===== src/rtl/instr_sequencer_pkg.sv =====
// ---------------------------------------------------------------------------
// instr_sequencer_pkg
// Shared definitions for the instruction sequencer:
//   - state_e      : FSM state encoding (also exported on the debug port)
//   - COND_*       : condition-field codes in ir[31:28]
//   - FLAG_*       : bit positions inside the NZCV flag vector
//   - OP_*         : major opcode classes from ir[27:26]
//   - branch_target: pc-relative branch destination helper
// ---------------------------------------------------------------------------
package instr_sequencer_pkg;

    typedef enum logic [2:0] {
        FETCH  = 3'd0,
        DECODE = 3'd1,
        EXEC   = 3'd2,
        MEM    = 3'd3,
        WB     = 3'd4,
        HALT   = 3'd5
    } state_e;

    localparam logic [3:0] COND_EQ = 4'h0;
    localparam logic [3:0] COND_NE = 4'h1;
    localparam logic [3:0] COND_CS = 4'h2;
    localparam logic [3:0] COND_CC = 4'h3;
    localparam logic [3:0] COND_MI = 4'h4;
    localparam logic [3:0] COND_PL = 4'h5;
    localparam logic [3:0] COND_VS = 4'h6;
    localparam logic [3:0] COND_VC = 4'h7;
    localparam logic [3:0] COND_HI = 4'h8;
    localparam logic [3:0] COND_LS = 4'h9;
    localparam logic [3:0] COND_GE = 4'hA;
    localparam logic [3:0] COND_LT = 4'hB;
    localparam logic [3:0] COND_GT = 4'hC;
    localparam logic [3:0] COND_LE = 4'hD;
    localparam logic [3:0] COND_AL = 4'hE;
    localparam logic [3:0] COND_NV = 4'hF;

    localparam int FLAG_N = 3;
    localparam int FLAG_Z = 2;
    localparam int FLAG_C = 1;
    localparam int FLAG_V = 0;

    localparam logic [1:0] OP_DP  = 2'b00;
    localparam logic [1:0] OP_MEM = 2'b01;
    localparam logic [1:0] OP_BR  = 2'b10;

    // Branch destination: the offset is a signed word count relative to
    // pc+8; the sum wraps modulo 2^32.
    function automatic logic [31:0] branch_target(input logic [31:0] pc_cur,
                                                  input logic [23:0] imm);
        logic signed [31:0] offset;
        offset = {{6{imm[23]}}, imm, 2'b00};
        return pc_cur + 32'd8 + $unsigned(offset);
    endfunction

endpackage


===== src/rtl/instr_sequencer_if.sv =====
// ---------------------------------------------------------------------------
// instr_sequencer_if
// Instruction- and data-memory handshake bundle between the sequencer
// (master) and the memory system (slave).
//   imem_req/imem_addr  : fetch request and address (master -> slave)
//   imem_ack/imem_rdata : fetch completion and fetched word (slave -> master)
//   dmem_req/dmem_we    : data access request and write select (master -> slave)
//   dmem_ack            : data access completion (slave -> master)
// ---------------------------------------------------------------------------
interface instr_sequencer_if;

    logic        imem_req;
    logic [31:0] imem_addr;
    logic        imem_ack;
    logic [31:0] imem_rdata;
    logic        dmem_req;
    logic        dmem_we;
    logic        dmem_ack;

    modport master (
        output imem_req, imem_addr, dmem_req, dmem_we,
        input  imem_ack, imem_rdata, dmem_ack
    );

    modport slave (
        input  imem_req, imem_addr, dmem_req, dmem_we,
        output imem_ack, imem_rdata, dmem_ack
    );

endinterface


===== src/rtl/instr_sequencer_cond_eval.sv =====
// ---------------------------------------------------------------------------
// instr_sequencer_cond_eval
// Combinational condition-code evaluation.
//   cond : condition field ir[31:28]
//   flag : NZCV flags, [3]=N [2]=Z [1]=C [0]=V
//   pass : 1 when the instruction should execute
// ---------------------------------------------------------------------------
module instr_sequencer_cond_eval
    import instr_sequencer_pkg::*;
(
    input  logic [3:0] cond,
    input  logic [3:0] flag,
    output logic       pass
);

    logic n, z, c, v;

    assign n = flag[FLAG_N];
    assign z = flag[FLAG_Z];
    assign c = flag[FLAG_C];
    assign v = flag[FLAG_V];

    always_comb begin
        pass = 1'b0;
        case (cond)
            COND_EQ: pass = z;
            COND_NE: pass = ~z;
            COND_CS: pass = c;
            COND_CC: pass = ~c;
            COND_MI: pass = n;
            COND_PL: pass = ~n;
            COND_VS: pass = v;
            COND_VC: pass = ~v;
            COND_HI: pass = c & ~z;
            COND_LS: pass = ~c | z;
            COND_GE: pass = (n == v);
            COND_LT: pass = (n != v);
            COND_GT: pass = ~z & (n == v);
            COND_LE: pass = z | (n != v);
            COND_AL: pass = 1'b1;
            default: pass = 1'b0;   // COND_NV: never executes
        endcase
    end

endmodule


===== src/rtl/instr_sequencer.sv =====
// ---------------------------------------------------------------------------
// instr_sequencer
// Multi-cycle control FSM: fetches an instruction word, holds it in ir for
// the decoder, evaluates the condition field against NZCV and issues
// register-file, flag, data-memory and pc-update strobes.
// Ports:
//   clk, rst_n       : core clock, asynchronous active-low reset
//   bus (master)     : instruction/data memory handshakes
//   ir               : instruction register, feeds the decoder
//   flag             : current NZCV flags (sampled in DECODE only)
//   dec_*            : decoder outputs for the instruction in ir
//   rf_we, flag_we   : one-cycle write strobes
//   pc               : program counter (also the fetch address)
//   fault            : sticky memory-ack timeout
//   state            : current FSM state, for debug
// ---------------------------------------------------------------------------
module instr_sequencer
    import instr_sequencer_pkg::*;
#(
    parameter logic [31:0] RESET_PC = 32'h0000_0000,
    parameter int unsigned TIMEOUT  = 16
) (
    input  logic                     clk,
    input  logic                     rst_n,
    instr_sequencer_if.master        bus,
    output logic [31:0]              ir,
    input  logic [3:0]               flag,
    input  logic                     dec_jmp_en,
    input  logic                     dec_flag_en,
    input  logic                     dec_data_w_en,
    input  logic                     dec_data_mem_en,
    input  logic                     dec_data_mem,
    input  logic [23:0]              dec_imm,
    output logic                     rf_we,
    output logic                     flag_we,
    output logic [31:0]              pc,
    output logic                     fault,
    output logic [2:0]               state
);

    // Last wait count before a timeout fires; TIMEOUT non-acked request
    // cycles in a row abort the access.
    localparam logic [7:0] WAIT_LAST = 8'(TIMEOUT - 1);

    state_e      state_q,     state_d;
    logic [31:0] pc_q,        pc_d;
    logic [31:0] ir_q,        ir_d;
    logic        cond_pass_q, cond_pass_d;
    logic        fault_q,     fault_d;
    logic [7:0]  wait_q,      wait_d;
    logic        imem_req_q,  imem_req_d;
    logic        dmem_req_q,  dmem_req_d;
    logic        dmem_we_q,   dmem_we_d;
    logic        rf_we_q,     rf_we_d;
    logic        flag_we_q,   flag_we_d;

    logic        cond_pass;

    instr_sequencer_cond_eval u_cond_eval (
        .cond (ir_q[31:28]),
        .flag (flag),
        .pass (cond_pass)
    );

    always_comb begin
        state_d     = state_q;
        pc_d        = pc_q;
        ir_d        = ir_q;
        cond_pass_d = cond_pass_q;
        fault_d     = fault_q;
        wait_d      = wait_q;
        rf_we_d     = 1'b0;
        flag_we_d   = 1'b0;

        case (state_q)
            FETCH: begin
                // The request flop lags reset release by one cycle; acks
                // before it rises belong to nobody and are ignored.
                if (imem_req_q) begin
                    if (bus.imem_ack) begin
                        ir_d    = bus.imem_rdata;
                        state_d = DECODE;
                    end else if (wait_q == WAIT_LAST) begin
                        state_d = HALT;
                        fault_d = 1'b1;
                    end else begin
                        wait_d = wait_q + 8'd1;
                    end
                end
            end
            DECODE: begin
                cond_pass_d = cond_pass;
                state_d     = EXEC;
                // Strobes are registered, so the data-processing writes are
                // prepared here and appear during EXEC.
                if (cond_pass && !dec_jmp_en && !dec_data_mem_en) begin
                    rf_we_d   = dec_data_w_en;
                    flag_we_d = dec_flag_en;
                end
            end
            EXEC: begin
                state_d = FETCH;
                pc_d    = pc_q + 32'd4;
                if (cond_pass_q) begin
                    if (dec_jmp_en) begin
                        pc_d = branch_target(pc_q, dec_imm);
                    end else if (dec_data_mem_en) begin
                        pc_d    = pc_q;
                        state_d = MEM;
                    end
                end
            end
            MEM: begin
                if (dmem_req_q) begin
                    if (bus.dmem_ack) begin
                        if (dec_data_mem) begin
                            state_d = WB;
                            rf_we_d = 1'b1;   // visible during WB
                        end else begin
                            pc_d    = pc_q + 32'd4;
                            state_d = FETCH;
                        end
                    end else if (wait_q == WAIT_LAST) begin
                        state_d = HALT;
                        fault_d = 1'b1;
                    end else begin
                        wait_d = wait_q + 8'd1;
                    end
                end
            end
            WB: begin
                pc_d    = pc_q + 32'd4;
                state_d = FETCH;
            end
            HALT: begin
            end
            default: begin
                state_d = HALT;
            end
        endcase

        if (state_d != state_q) begin
            wait_d = 8'd0;
        end

        // Requests follow the state being entered so they are registered
        // and drop in the same edge that leaves FETCH/MEM.
        imem_req_d = (state_d == FETCH);
        dmem_req_d = (state_d == MEM);
        dmem_we_d  = (state_d == MEM) && !dec_data_mem;
    end

    always_ff @(posedge clk or negedge rst_n) begin
        if (!rst_n) begin
            state_q     <= FETCH;
            pc_q        <= RESET_PC;
            ir_q        <= 32'd0;
            cond_pass_q <= 1'b0;
            fault_q     <= 1'b0;
            wait_q      <= 8'd0;
            imem_req_q  <= 1'b0;
            dmem_req_q  <= 1'b0;
            dmem_we_q   <= 1'b0;
            rf_we_q     <= 1'b0;
            flag_we_q   <= 1'b0;
        end else begin
            state_q     <= state_d;
            pc_q        <= pc_d;
            ir_q        <= ir_d;
            cond_pass_q <= cond_pass_d;
            fault_q     <= fault_d;
            wait_q      <= wait_d;
            imem_req_q  <= imem_req_d;
            dmem_req_q  <= dmem_req_d;
            dmem_we_q   <= dmem_we_d;
            rf_we_q     <= rf_we_d;
            flag_we_q   <= flag_we_d;
        end
    end

    assign bus.imem_req  = imem_req_q;
    assign bus.imem_addr = pc_q;
    assign bus.dmem_req  = dmem_req_q;
    assign bus.dmem_we   = dmem_we_q;
    assign ir            = ir_q;
    assign rf_we         = rf_we_q;
    assign flag_we       = flag_we_q;
    assign pc            = pc_q;
    assign fault         = fault_q;
    assign state         = state_q;

endmodule


===== src/flat_wrapper.sv =====
// flat-port wrapper written by rule: the top's interface ports become plain ports
module instr_sequencer_flat import instr_sequencer_pkg::*;
#(
    parameter logic [31:0] RESET_PC = 32'h0000_0000,
    parameter int unsigned TIMEOUT  = 16
)
  (clk, rst_n, ir, flag, dec_jmp_en, dec_flag_en, dec_data_w_en, dec_data_mem_en, dec_data_mem, dec_imm, rf_we, flag_we, pc, fault, state, bus_imem_req, bus_imem_addr, bus_dmem_req, bus_dmem_we, bus_imem_ack, bus_imem_rdata, bus_dmem_ack);
  instr_sequencer_if bus_i ();
  input  logic clk;
  input  logic rst_n;
  output logic [31:0] ir;
  input  logic [3:0] flag;
  input  logic dec_jmp_en;
  input  logic dec_flag_en;
  input  logic dec_data_w_en;
  input  logic dec_data_mem_en;
  input  logic dec_data_mem;
  input  logic [23:0] dec_imm;
  output logic rf_we;
  output logic flag_we;
  output logic [31:0] pc;
  output logic fault;
  output logic [2:0] state;
  output wire logic [$bits(bus_i.imem_req)-1:0] bus_imem_req;
  output wire logic [$bits(bus_i.imem_addr)-1:0] bus_imem_addr;
  output wire logic [$bits(bus_i.dmem_req)-1:0] bus_dmem_req;
  output wire logic [$bits(bus_i.dmem_we)-1:0] bus_dmem_we;
  input wire logic [$bits(bus_i.imem_ack)-1:0] bus_imem_ack;
  input wire logic [$bits(bus_i.imem_rdata)-1:0] bus_imem_rdata;
  input wire logic [$bits(bus_i.dmem_ack)-1:0] bus_dmem_ack;
  assign bus_imem_req = bus_i.imem_req;
  assign bus_imem_addr = bus_i.imem_addr;
  assign bus_dmem_req = bus_i.dmem_req;
  assign bus_dmem_we = bus_i.dmem_we;
  assign bus_i.imem_ack = bus_imem_ack;
  assign bus_i.imem_rdata = bus_imem_rdata;
  assign bus_i.dmem_ack = bus_dmem_ack;
  instr_sequencer #(.RESET_PC(RESET_PC), .TIMEOUT(TIMEOUT)) u_core (.clk(clk), .rst_n(rst_n), .bus(bus_i), .ir(ir), .flag(flag), .dec_jmp_en(dec_jmp_en), .dec_flag_en(dec_flag_en), .dec_data_w_en(dec_data_w_en), .dec_data_mem_en(dec_data_mem_en), .dec_data_mem(dec_data_mem), .dec_imm(dec_imm), .rf_we(rf_we), .flag_we(flag_we), .pc(pc), .fault(fault), .state(state));
endmodule

===== config.mk =====
export PLATFORM = ihp-sg13g2
export DESIGN_NAME = instr_sequencer_flat
export DESIGN_NICKNAME = d
export VERILOG_FILES = /design/src/rtl/instr_sequencer_pkg.sv /design/src/rtl/instr_sequencer_if.sv /design/src/rtl/instr_sequencer_cond_eval.sv /design/src/rtl/instr_sequencer.sv /design/src/flat_wrapper.sv
export SDC_FILE = /design/constraint.sdc
export NUM_CORES = 1
export LEC_CHECK = 0
export BUFFER_PORTS_ARGS = -buffer_cell sg13g2_buf_2
export CORE_MARGIN = 20
export CORE_UTILIZATION = 50
export CTS_BUF_LIST = sg13g2_buf_4
export CTS_CLUSTER_SIZE = 6
export DETAILED_ROUTE_END_ITERATION = 7
export PLACE_DENSITY = 0.74
export SETUP_SLACK_MARGIN = 0.02
export SYNTH_ARGS = -nofsm -noshare
export SYNTH_HDL_FRONTEND = slang
export SYNTH_SLANG_ARGS = --single-unit

===== constraint.sdc =====
create_clock -name clk -period 2.3 [get_ports clk]
set_input_delay 0.23 -clock clk [delete_from_list [all_inputs] [get_ports clk]]
set_output_delay 0.23 -clock clk [all_outputs]
set_load 0.02 [all_outputs]

* After elaboration in Yosys (flattened, before gate mapping)
Index checks and enable logic that the tools add are counted.
** Cells by class
- Bitwise logic cells :: 8
- Add/sub/neg operators :: 4
- Equal/unequal tests :: 35
- Reductions and logical operators :: 16
- Muxes and demuxes :: 38
** Operators by type and width (number)
- $mux W32 :: 6
- $pmux W32 S3 :: 1
- $mux W8 :: 6
- $add A32 B3 Y32 const B :: 1
- $add A32 B32 Y32 :: 1
- $add A32 B4 Y32 const B :: 1
- $eq A4 B4 Y1 const B :: 7
- $mux W3 :: 8
- $pmux W3 S6 :: 1
- $eq A4 B3 Y1 const B :: 4
- $pmux W8 S2 :: 1
- $pmux W1 S15 :: 1
- $reduce_and A5 Y1 :: 3
- $mux W1 :: 11
- $eq A3 B2 Y1 const B :: 3
- $add A8 B1 Y8 const B :: 1
- $eq A4 B2 Y1 const B :: 2
- $eq A8 B4 Y1 const B :: 1
- $ne A2 B2 Y1 const B :: 4
- $eq A3 B3 Y1 const B :: 2
- $logic_not A3 Y1 :: 2
- $ne A3 B1 Y1 const B :: 2
- $ne A3 B2 Y1 const B :: 2
- $reduce_bool A3 Y1 :: 2
- other kinds (17) :: 28
** Word-level totals
- Word-level logic and storage cells :: 112
- Flip-flop bits (word level) :: 82
- Output and inout bits :: 105

* Longest topological paths before layout
Gate-level depths: netlist of the first run.
- Depth after elaboration :: 8
- Gate-level depth with buffers :: 16
- Gate-level depth less buffers :: 12

* By module
From an unflattened synthesis of the first run, not the netlist that was laid out.
** Second synthesis, totals
- Cells, all modules :: 864
- Area total of the unflattened synthesis :: 11752.4 um^2
** By module, submodules not included
- instr_sequencer :: area each 11614.5 um^2, times used 1, seq. area each 3919.1 um^2, cells each 850
- instr_sequencer_cond_eval :: area each 137.9 um^2, times used 1, seq. area each 0.0 um^2, cells each 14

* Worst setup path after synthesis of the first run
OpenSTA, ideal clock, no wires.
- Kind :: reg-to-reg
- Start :: register u_core.pc_q[7] (netlist: u_core.bus.imem_addr[7])
- End :: register u_core.pc_q[28] (netlist: u_core.bus.imem_addr[28])
- Path buffers :: 3
- Clock period less this slack :: 2.183 ns
- Cell stages (with the launch flop) :: 16
- Library setup time :: 0.128 ns
- Slack :: 0.117 ns
- Arrival time :: 2.055 ns
- Required time :: 2.172 ns
- Cells stage by stage :: dfrbpq_1 buf_16 xor2_1 and2_1 a221oi_1 a221oi_1 nand3_1 buf_4 a22oi_1 or3_1 buf_8 a221oi_1 or3_1 a21o_1 o21ai_1 xnor2_1
** On the way
- Longest elaborated chain between the ends :: 5
** RTL lines
- start: declaration :: line instr_sequencer.sv:46 : logic [31:0] pc_q, pc_d;
- start signal: assignment :: line instr_sequencer.sv:168 : pc_q <= pc_d;
- $add A32 B4 Y32 / $add A32 B3 Y32 (equally long branches)
- $add A32 B32 Y32 (tied with other cells) :: line instr_sequencer_pkg.sv:53 : return pc_cur + 32'd8 + $unsigned(offset);
- $mux W32 (on tied branches) :: line instr_sequencer.sv:105, instr_sequencer.sv:115
- $mux W32 (on tied branches) :: line instr_sequencer.sv:104, instr_sequencer.sv:114
- $pmux W32 S3 * :: line instr_sequencer.sv:75 : case (state_q)
Mark *: on every way between the ends. The rest lies on a longest branch, timed or not. The select of a mux whose other input is x is not followed.
A chain may end at the register's enable or synchronous reset.

* Final worst setup path of the first run
- Start :: register u_core.pc_q[9] (netlist: u_core.bus.imem_addr[9])
- End :: register u_core.pc_q[28] (netlist: u_core.bus.imem_addr[28])
Same word-level chain as after synthesis.

==> results of run 1 <==
## sequential cells by signal (all words and copies together) (netlist names)
| register | cells |
|---|---|
| u_core.ir | 32 |
| u_core.bus.imem_addr | 30 |
| u_core.wait_q | 8 |
| u_core.state | 3 |
| u_core.bus.dmem_req | 1 |
| u_core.bus.dmem_we | 1 |
| u_core.bus.imem_req | 1 |
| u_core.cond_pass_q | 1 |
| u_core.fault | 1 |
| u_core.flag_we | 1 |
| u_core.rf_we | 1 |
## power groups by stage
stage,sequential [mW],combinational [mW],clock [mW]
2_1_floorplan,1.85,0.205,0
3_3_place_gp,1.85,0.294,0
3_5_place_dp,1.85,0.301,0
4_1_cts,1.83,0.304,0.597
5_1_grt,1.83,0.349,0.644
6_report,1.83,0.317,0.581
## repair_timing
item | in CTS | in global routing
resized for setup | 1 | 18
setup buffers | 2 | 32
pin swaps | 2 | 30
setup endpoints to repair | 4 | 10
## area by class of cell
| class | count | share of cell area (%) |
|---|---|---|
| Clock buffer | 17 | 1.74 |
| Multi-Input combinational cell | 675 | 51.0 |
| Tie cell | 4 | 0.205 |
| Timing Repair Buffer | 309 | 18.2 |
| Sequential cell | 80 | 27.8 |
| Inverter | 28 | 1.08 |
## how the worst max path moves through the flow
stage,slack [ps],endpoint,startpoint,depth (start not counted)
2_1_floorplan,120,u_core.bus.imem_addr[28],u_core.bus.imem_addr[7],15
3_3_place_gp,40,u_core.bus.imem_addr[29],dec_imm[2],13
3_5_place_dp,-70,u_core.bus.imem_addr[29],dec_imm[2],13
4_1_cts,30,u_core.bus.imem_addr[28],u_core.bus.imem_addr[9],14
5_1_grt,-10,u_core.bus.imem_addr[30],u_core.bus.imem_addr[6],18
6_report,150,u_core.bus.imem_addr[28],u_core.bus.imem_addr[9],14
## kinds of logic after synthesis
family	Yosys count	synth area share [%]
AOI/OAI and AO/OA	206	16.9
buffers and inverters	145	10.4
muxes	45	6.77
other	1	0.0585
and+or+nand+nor	337	24.1
DFF	80	31.6
xor gates and xnor gates	87	10.2
## placed cells by master (no fill, tap or decap), drive strengths merged
cell and count:
tielo 4, nand2b 26, mux4 1, a21oi 58, a221oi 17, xor2 31, nand3 27, nor2 71
nand4 11, xnor2 56, nand3b 5, dfrbpq 80, nor3 28, and4 7, and3 11, nor2b 9
mux2 44, nor4 10, or4 1, or3 6, or2 14, o21ai 77, nand2 86, a21o 20
and2 25, a22oi 34, buf 326, inv 28
## metal layers
layer / global-route usage, % / share of wire [%] / vias to the layer above
Metal2: 24.0 / 55 / 3126
Metal5: 0 / 0 / -
Metal1: - / - / 3541
Metal4: 0.125 / 2.3 / 0
Metal3: 14.0 / 42 / 137
## metrics by stage
stage	cells	cell area, sq um	total power, mW	util, %
CTS	1081	13900	2.73	58.4
floorplan	904	12400	2.06	-
global route	1113	14200	2.82	59.6
finish	1113	14200	2.73	59.6
global placement	1062	13600	2.15	57.3
detailed placement	1062	13600	2.15	57.3
## critical path, cell delays in order (launching register included)
cell,delay (ps)
dfrbpq_2,210
xnor2_1,150
mux2_2,220
mux2_2,140
a221oi_1,110
buf_2,150
nand3_1,160
a22oi_1,130
or3_1,140
buf_2,110
a22oi_1,70
and2_1,110
a221oi_1,130
o21ai_1,110
xnor2_1,100
==> impl_metrics.yaml, run 1 <==
status:
  status: "complete, but fails checks"
  violations: "max-fanout violations"
drt:
  routed_wl_microns: 28300
  metal3_wirelength_microns: 12000
  viasPerCell: 6.11
  ant_nets: 0
  wl_per_cell_microns: 25.4
  drt_iter0_drc: 371
  first_pass_iters: 4
  drt-metal2-wl_microns: 15700
  drc: 0
  vias: 6804
  wl_metal4_microns: 652
logic_synthesis:
  synth_area_sq_um: 12400
  synth_top_cell_area_share_pct: 31.6
  ys_ff_latch: 80
  synth_top_cell_by_area: "dfrbpq_1"
  seq_area_frac_synth_pct: 31.6
  yosys-top-cells-area: "dfrbpq_1, xnor2_1, mux2_1, o21ai_1, buf_1"
  syn_inst: 901
  yosysMostFrequentCell: "buf_1"
  synth_flop_cell: "dfrbpq_1"
  syn_area_per_cell_sq_um: 13.8
  synth_cell_types: 40
  yosys-top-cells-count: "buf_1, nand2_1, dfrbpq_1"
  yosys_warnings: 1
worst_setup_path:
  start_kind: "flop"
  cp.arrival_ps: 2320
  end_kind: "flop"
  reg2reg_depth: 14
  worst-path-max-fanout: 4
  ff2ff_setup_slack_ps: 150
  crit_required_ps: 2460
  r2r_start: "u_core.bus.imem_addr[9]"
  timing.rr.end: "u_core.bus.imem_addr[28]"
  setup.worst_path.class: "flop to flop"
finish:
  antennaDiodeCount: 0
  final_layout_size_suffix_gt1_share_pct: 20.3
  layout-area-overhead-vs-synth_pct: 14.1
  seq_area_sq_um: 3930
  nNetsFinal: 1184
  fill_cells: 1364
  multiInputGateArea_sq_um: 7220
clocking:
  tritoncts: "built"
  cts_sinks: 80
  cts_root_buf: "buf_4"
  cts_hold_buf: 0
  clkTransAtPathRegs_ps: 50
  htreeDepth: 4
  clock_path_buffers: 2
  cts_buffers: 17
  insertion_delay_ps: 290
global_route:
  grt_max_degree: 17
  antenna_found_initial: 0
  grt_overflow: 0
  grt_usage_pct: 9.25
  grt_pass1_vias: 6692
  grt_pass1_wl_microns: 42900
die:
  ios: 174
  num_tap_cells: 0
  fp.dieH_microns: 198
  die_area_sq_um: 39000
  start_util_pct: 52.3
  fp.dieW_microns: 198
  core_area_sq_um: 23700
  row_count: 40
sta:
  slew_violations: 0
  drv_fanout: 1
  report.final.hold_viol_count: 0
  period_needed_ps: 2150
  relSlewSlack_pct: 84.6
  setup_viol: 0
  hold_ws_ps: 77.1
  finalSetupTns_ps: 0
  fin_ws_ps: 146
  max_freq_mhz: 464
  grt_setup_unrepaired: "true"
  worstMarginPinSlew_ps: 387
  finalClockSkew_ps: 11.4
  finalCritPeriodShare_pct: 93.6
power_and_ir_drop:
  power.density_nw_per_um2: 193
  switching_share_pct: 18.0
  clock_power_share_pct: 21.3
  p_seq_share_pct: 67.1
  leakagePower_nw: 660
  power.switching_uw: 491
  internal_power_mw: 2.24
  max-vdd-ir-drop_mv: 4.84
  p_comb_share_pct: 11.6
placed_design:
  gp_congestion: 0.528
  place_ws_ps: -72.9
  io_buffers: 169
  hpwl_microns: 22900
hold_path:
  hold_end: "u_core.bus.dmem_we"
  hold_start: "dec_data_mem"
  min_path_type: "input port to flop"
  holdPathStages: 2
run:
  maxCapViolations: 0
(Power assumes the default switching activity.)
==> inputs of run 2 (changes only) <==
--- a/config.mk
+++ b/config.mk
@@ -7,11 +7,11 @@
 export LEC_CHECK = 0
 export BUFFER_PORTS_ARGS = -buffer_cell sg13g2_buf_2
 export CORE_MARGIN = 20
-export CORE_UTILIZATION = 50
-export CTS_BUF_LIST = sg13g2_buf_4
+export CORE_UTILIZATION = 58
+export CTS_BUF_LIST = sg13g2_buf_4 sg13g2_buf_8
 export CTS_CLUSTER_SIZE = 6
 export DETAILED_ROUTE_END_ITERATION = 7
-export PLACE_DENSITY = 0.74
+export PLACE_DENSITY = 0.85
 export SETUP_SLACK_MARGIN = 0.02
 export SYNTH_ARGS = -nofsm -noshare
 export SYNTH_HDL_FRONTEND = slang
==> constraint.sdc (replaced) <==
create_clock -name clk -period 2.3 [get_ports clk]
set_input_delay 0.23 -clock clk [delete_from_list [all_inputs] [get_ports clk]]
set_output_delay 0.23 -clock clk [all_outputs]
set_load 0.005 [all_outputs]
==> run 2 against run 1 <==
Net effect: the run still ends with max-fanout violations unresolved; register-to-register slack hardly changed; final area about the same; via count fell by 0.35%; sequential power about the same; worst setup slack better by 8.4 ps; clock power increased by 54%; non-clock buffer count fell by 21; power rose by 11%; count of clock-buffer cells in the layout unchanged; hold slack better by 63 ps; critical endpoint is now u_core.bus.imem_addr[29]; largest power group unchanged.
==> impl_metrics.yaml, run 2 (synthesis results as in run 1) <==
finish:
  largest_register_ffs: 32
  final_common_cell: "buf_2"
  layout_common_cells: "buf_2, buf_1, nand2_1"
  fin_util_pct: 69.4
  layout-area-overhead-vs-synth_pct: 14.2
  antennaDiodeCount: 0
  final_layout_size_suffix_gt1_share_pct: 20.2
  nNetsFinal: 1163
  fin_area_sq_um: 14200
drt:
  wl_per_cell_microns: 25.2
  viasPerCell: 6.21
  vias: 6780
  drc: 0
  ant_nets: 0
  routed_wl_microns: 27500
  first_pass_iters: 4
  drt_iter0_drc: 386
worst_setup_path:
  end_kind: "flop"
  path_buf_inv: 2
  worst-path-max-fanout: 6
  critical-path-top-delay-family: "compound AO/OA/AOI/OAI gates"
  setup.worst_path.class: "flop to flop"
  crit_chain: "xor2_1, o21ai_1, a221oi_1, nand2b_2, a221oi_1, buf_2, nor3_2, o21ai_1, buf_1, a221oi_1, a221oi_1, a21oi_1, o21ai_1, xnor2_1"
  r2r_start: "u_core.bus.imem_addr[6]"
  crit_required_ps: 2400
  cp.arrival_ps: 2250
  critical-path-max-stage-delay_ps: 220
  start_kind: "flop"
  cp-startpoint: "u_core.bus.imem_addr[6]"
  slowest_stage: "dfrbpq_2"
  path_common_cell: "a221oi_1"
sta:
  setup_viol: 0
  max_freq_mhz: 466
  finalSetupTns_ps: 0
  worstMarginPinSlew_ps: 450
  hold_ws_ps: 140
  drv_fanout: 1
  report.final.hold_viol_count: 0
  finalCritPeriodShare_pct: 93.3
  grt_setup_unrepaired: "false"
  slew_violations: 0
  relSlewSlack_pct: 82.1
  period_needed_ps: 2150
  finalClockSkew_ps: 7.08
power_and_ir_drop:
  power.switching_uw: 531
  p_seq_share_pct: 60.4
  leakagePower_nw: 474
  p_comb_share_pct: 10.2
  switching_share_pct: 17.5
  max-vdd-ir-drop_mv: 3.48
  power.density_nw_per_um2: 215
  clock_power_share_pct: 29.4
  internal_power_mw: 2.51
global_route:
  grt_overflow: 0
  antenna_found_initial: 0
  grt_usage_pct: 10.4
  grt_pass1_vias: 6692
  grt_pass1_wl_microns: 42600
  grt_max_degree: 17
clocking:
  tritoncts: "built"
  cts_root_buf: "buf_8"
  htreeDepth: 4
  insertion_delay_ps: 220
  cts_buffers: 17
  clock_path_buffers: 2
  cts_sinks: 80
  clkTransAtPathRegs_ps: 30
die:
  start_util_pct: 60.8
  num_tap_cells: 0
  row_count: 37
  ios: 174
  die_area_sq_um: 34700
  fp.dieH_microns: 186
  fp.dieW_microns: 186
  core_area_sq_um: 20400
placed_design:
  dpl_cell_area_sq_um: 13600
  gp_congestion: 0.531
  io_buffers: 169
  hpwl_microns: 22400
status:
  status: "complete, but fails checks"
  violations: "max-fanout violations"
hold_path:
  hold_start: "dec_data_mem"
  min_path_type: "input port to flop"
run:
  maxCapViolations: 0
run 2: changes by cell type in the layout (fill, tap and decap cells not counted), sizes merged:
cell,change
buf,-21
run 2: stage by stage:
stage	instances	total power, mW	setup WS (ps)
6_report	1092	3.04	155
5_1_grt	1092	3.14	5.74
4_1_cts	1074	3.04	32.2
3_5_place_dp	1057	2.15	-50.4
3_3_place_gp	1057	2.14	32.1
2_1_floorplan	904	2.06	180
run 2: area by class of cell:
type	instances	area (sq um)
timing repair buffer	288	2430
tie	4	29.0
clock buffer	17	401
fill	1024	6250
sequential	80	3930
multi-input combinational	675	7220
inverter	28	152
run 2: routing by layer:
layer | GRT usage [%] | wire (microns)
Metal2 | 27.0 | 15100
Metal3 | 15.6 | 11300
Metal4 | 0.327 | 1070
Metal5 | 0 | 27
run 2: power by group through the flow:
stage	clock (mW)	combinational, mW	sequential [mW]
after global placement	0	0.289	1.85
after CTS	0.909	0.297	1.84
after global routing	0.964	0.341	1.84
after detailed placement	0	0.295	1.85
final	0.895	0.309	1.84
after floorplan	0	0.203	1.85
run 2: final timing paths:
path                                            end  slack (ps)  cells after the start
setup / recovery           u_core.bus.imem_addr[29]         150                     14
hold / removal                   u_core.bus.dmem_we         140                      2
setup reg to reg           u_core.bus.imem_addr[29]         150                     14
hold reg to reg            u_core.bus.imem_addr[31]         310                      1
max in group asynchronous  u_core.bus.imem_addr[11]        1450                      4
min in group asynchronous             u_core.ir[20]         200                      1
run 2: repair_timing:
item                                    in CTS  in global routing
setup buffers                                0                 18
gates resized for setup                      0                 13
hold buffers                                 0                  0
endpoints found under the setup margin       0                 11
==> inputs of run 3 (changes only) <==
--- a/config.mk
+++ b/config.mk
@@ -7,11 +7,11 @@
 export LEC_CHECK = 0
 export BUFFER_PORTS_ARGS = -buffer_cell sg13g2_buf_2
 export CORE_MARGIN = 20
-export CORE_UTILIZATION = 58
+export CORE_UTILIZATION = 62
 export CTS_BUF_LIST = sg13g2_buf_4 sg13g2_buf_8
 export CTS_CLUSTER_SIZE = 6
 export DETAILED_ROUTE_END_ITERATION = 7
-export PLACE_DENSITY = 0.85
+export PLACE_DENSITY = 0.9
 export SETUP_SLACK_MARGIN = 0.02
 export SYNTH_ARGS = -nofsm -noshare
 export SYNTH_HDL_FRONTEND = slang
==> constraint.sdc (replaced) <==
create_clock -name clk -period 2.5 [get_ports clk]
set_input_delay 0.5 -clock clk [delete_from_list [all_inputs] [get_ports clk]]
set_output_delay 0.5 -clock clk [all_outputs]
set_load 0.005 [all_outputs]
==> run 3 against run 2 <==
Net effect: critical path type is now input port to flop; combinational power fell by 9.4%; via count rose by 1.8%; count of clock-buffer cells in the layout did not move; clock skew rose by 2.4 ps; the run still ends with max-fanout violations unresolved; wire length rose by 2.4%; highest routed layer unchanged; first-iteration DRC count rose by 10%; register-to-register slack improved by 50 ps; worst setup slack improved by 20 ps.
==> impl_metrics.yaml, run 3 (synthesis results as in run 1) <==
status:
  status: "complete, but fails checks"
  violations: "max-fanout violations"
worst_setup_path:
  r2r_start: "u_core.bus.imem_addr[4]"
  reg2reg_depth: 15
  cp.arrival_ps: 2410
  timing.rr.end: "u_core.bus.imem_addr[28]"
  start_kind: "input port"
  end_kind: "flop"
  slowest_stage: "a221oi_1"
  crit_required_ps: 2590
  crit_chain: "buf_2, xor2_1, and2_1, a221oi_1, a221oi_1, nand3_1, buf_2, a22oi_1, or3_1, buf_1, a21oi_1, and3_1, a21o_1, o21ai_1, xnor2_1"
  critical-path-max-stage-delay_ps: 280
  worst-path-max-fanout: 5
  setup.worst_path.class: "input port to flop"
  ff2ff_setup_slack_ps: 200
finish:
  final_common_cell: "buf_2"
  nNetsFinal: 1143
  largest_register_ffs: 32
  final_cells: 1072
  final_layout_size_suffix_gt1_share_pct: 19.1
  layout-area-overhead-vs-synth_pct: 12.5
  antennaDiodeCount: 0
  fill_cells: 908
  multiInputGateArea_sq_um: 7190
  layout_common_cells: "buf_2, buf_1, nand2_1"
  seq_area_sq_um: 3920
sta:
  report.final.hold_viol_count: 0
  setup_viol: 0
  max_freq_mhz: 430
  finalCritPeriodShare_pct: 93.0
  grt_setup_unrepaired: "true"
  relSlewSlack_pct: 81.0
  period_needed_ps: 2330
  worstMarginPinSlew_ps: 477
  finalSetupTns_ps: 0
  drv_fanout: 1
  finalClockSkew_ps: 9.44
  slew_violations: 0
global_route:
  grt_overflow: 0
  grt_usage_pct: 11.2
  grt_pass1_wl_microns: 43900
  grt_pass1_vias: 6701
  antenna_found_initial: 0
  grt_max_degree: 17
drt:
  drt_iter0_drc: 426
  vias: 6899
  viasPerCell: 6.44
  drc: 0
  wl_per_cell_microns: 26.3
  routed_wl_microns: 28200
  ant_nets: 0
  first_pass_iters: 5
clocking:
  cts_root_buf: "buf_8"
  clkTransAtPathRegs_ps: 30
  insertion_delay_ps: 230
  clock_path_buffers: 2
  cts_buffers: 17
  tritoncts: "built"
  cts_sinks: 80
  htreeDepth: 4
  cts_hold_buf: 0
power_and_ir_drop:
  power.density_nw_per_um2: 200
  leakagePower_nw: 415
  power_mw: 2.80
  max-vdd-ir-drop_mv: 3.26
die:
  fp.dieW_microns: 181
  start_util_pct: 64.6
  fp.dieH_microns: 181
  ios: 174
  num_tap_cells: 0
  core_area_sq_um: 19200
  row_count: 36
  die_area_sq_um: 32900
hold_path:
  holdPathStages: 1
  hold_end: "u_core.ir[27]"
  hold_start: "u_core.ir[27]"
  min_path_type: "flop to flop"
placed_design:
  hpwl_microns: 22700
  gp_congestion: 0.534
  io_buffers: 169
  place_inst: 1053
run:
  maxCapViolations: 0
-- run 3: changes by cell type in the layout (fill, tap and decap cells not counted), moves of 3 or more --
cell / previous run / this run
buf_1: 107 / 94
buf_2: 178 / 174
buf_4: 3 / 0
dfrbpq_2: 5 / 0
dfrbpq_1: 75 / 80
-- run 3: layout make-up --
cell class | instances | share of cell area, %
Multi-Input combinational cell | 675 | 51.5
Clock buffer | 17 | 2.87
Tie cell | 4 | 0.208
Timing Repair Buffer | 268 | 16.2
Sequential cell | 80 | 28.1
Inverter | 28 | 1.09
-- run 3: report_power, final --
group / total, mW / internal [mW] / switching (mW)
combinational: 0.280 / 0.121 / 0.160
sequential: 1.69 / 1.69 / 0.000305
clock: 0.828 / 0.494 / 0.333
total: 2.80 / 2.30 / 0.493
-- run 3: timing repair --
action                     in CTS  in global routing
setup buffers                   0                  2
hold endpoints to repair        0                  0
gates resized for setup         0                  1
setup endpoints to repair       0                  6
-- run 3: how the worst max path moves through the flow --
stage	startpoint	end	slack [ps]
finish	dec_imm[4]	u_core.bus.imem_addr[28]	170
global route	u_core.bus.imem_addr[11]	u_core.bus.imem_addr[28]	7
CTS	u_core.bus.imem_addr[4]	u_core.bus.imem_addr[31]	90
detailed placement	dec_imm[2]	u_core.bus.imem_addr[31]	-90
global placement	dec_imm[2]	u_core.bus.imem_addr[31]	60
floorplan	dec_imm[7]	u_core.bus.imem_addr[28]	120
-- run 3: metal layers --
metal	GRT usage (%)	wire length, microns	up-vias	share of wire, %
Metal1	-	-	3466	-
Metal2	30.5	15500	3168	55
Metal3	15.8	11400	263	40
Metal4	0.108	1290	2	4.6
Metal5	0	14	-	0.050
-- run 3: worst max-delay path: cells and delay by family --
| family | cells | cell delay, ps |
|---|---|---|
| simple gates | 4 | 470 |
| compound gates | 6 | 830 |
| xor+xnor | 2 | 290 |
| buf+inv | 3 | 310 |
-- run 3: stage by stage --
stage,instance area (sq um),hold slack (ps),util (%),setup slack (ps)
detailed placement,13500,306,70.5,-88.0
floorplan,12400,276,-,119
finish,14000,315,72.7,175
CTS,13900,318,72.5,94.3
global placement,13500,296,70.5,56.6
global route,14000,332,72.7,6.84
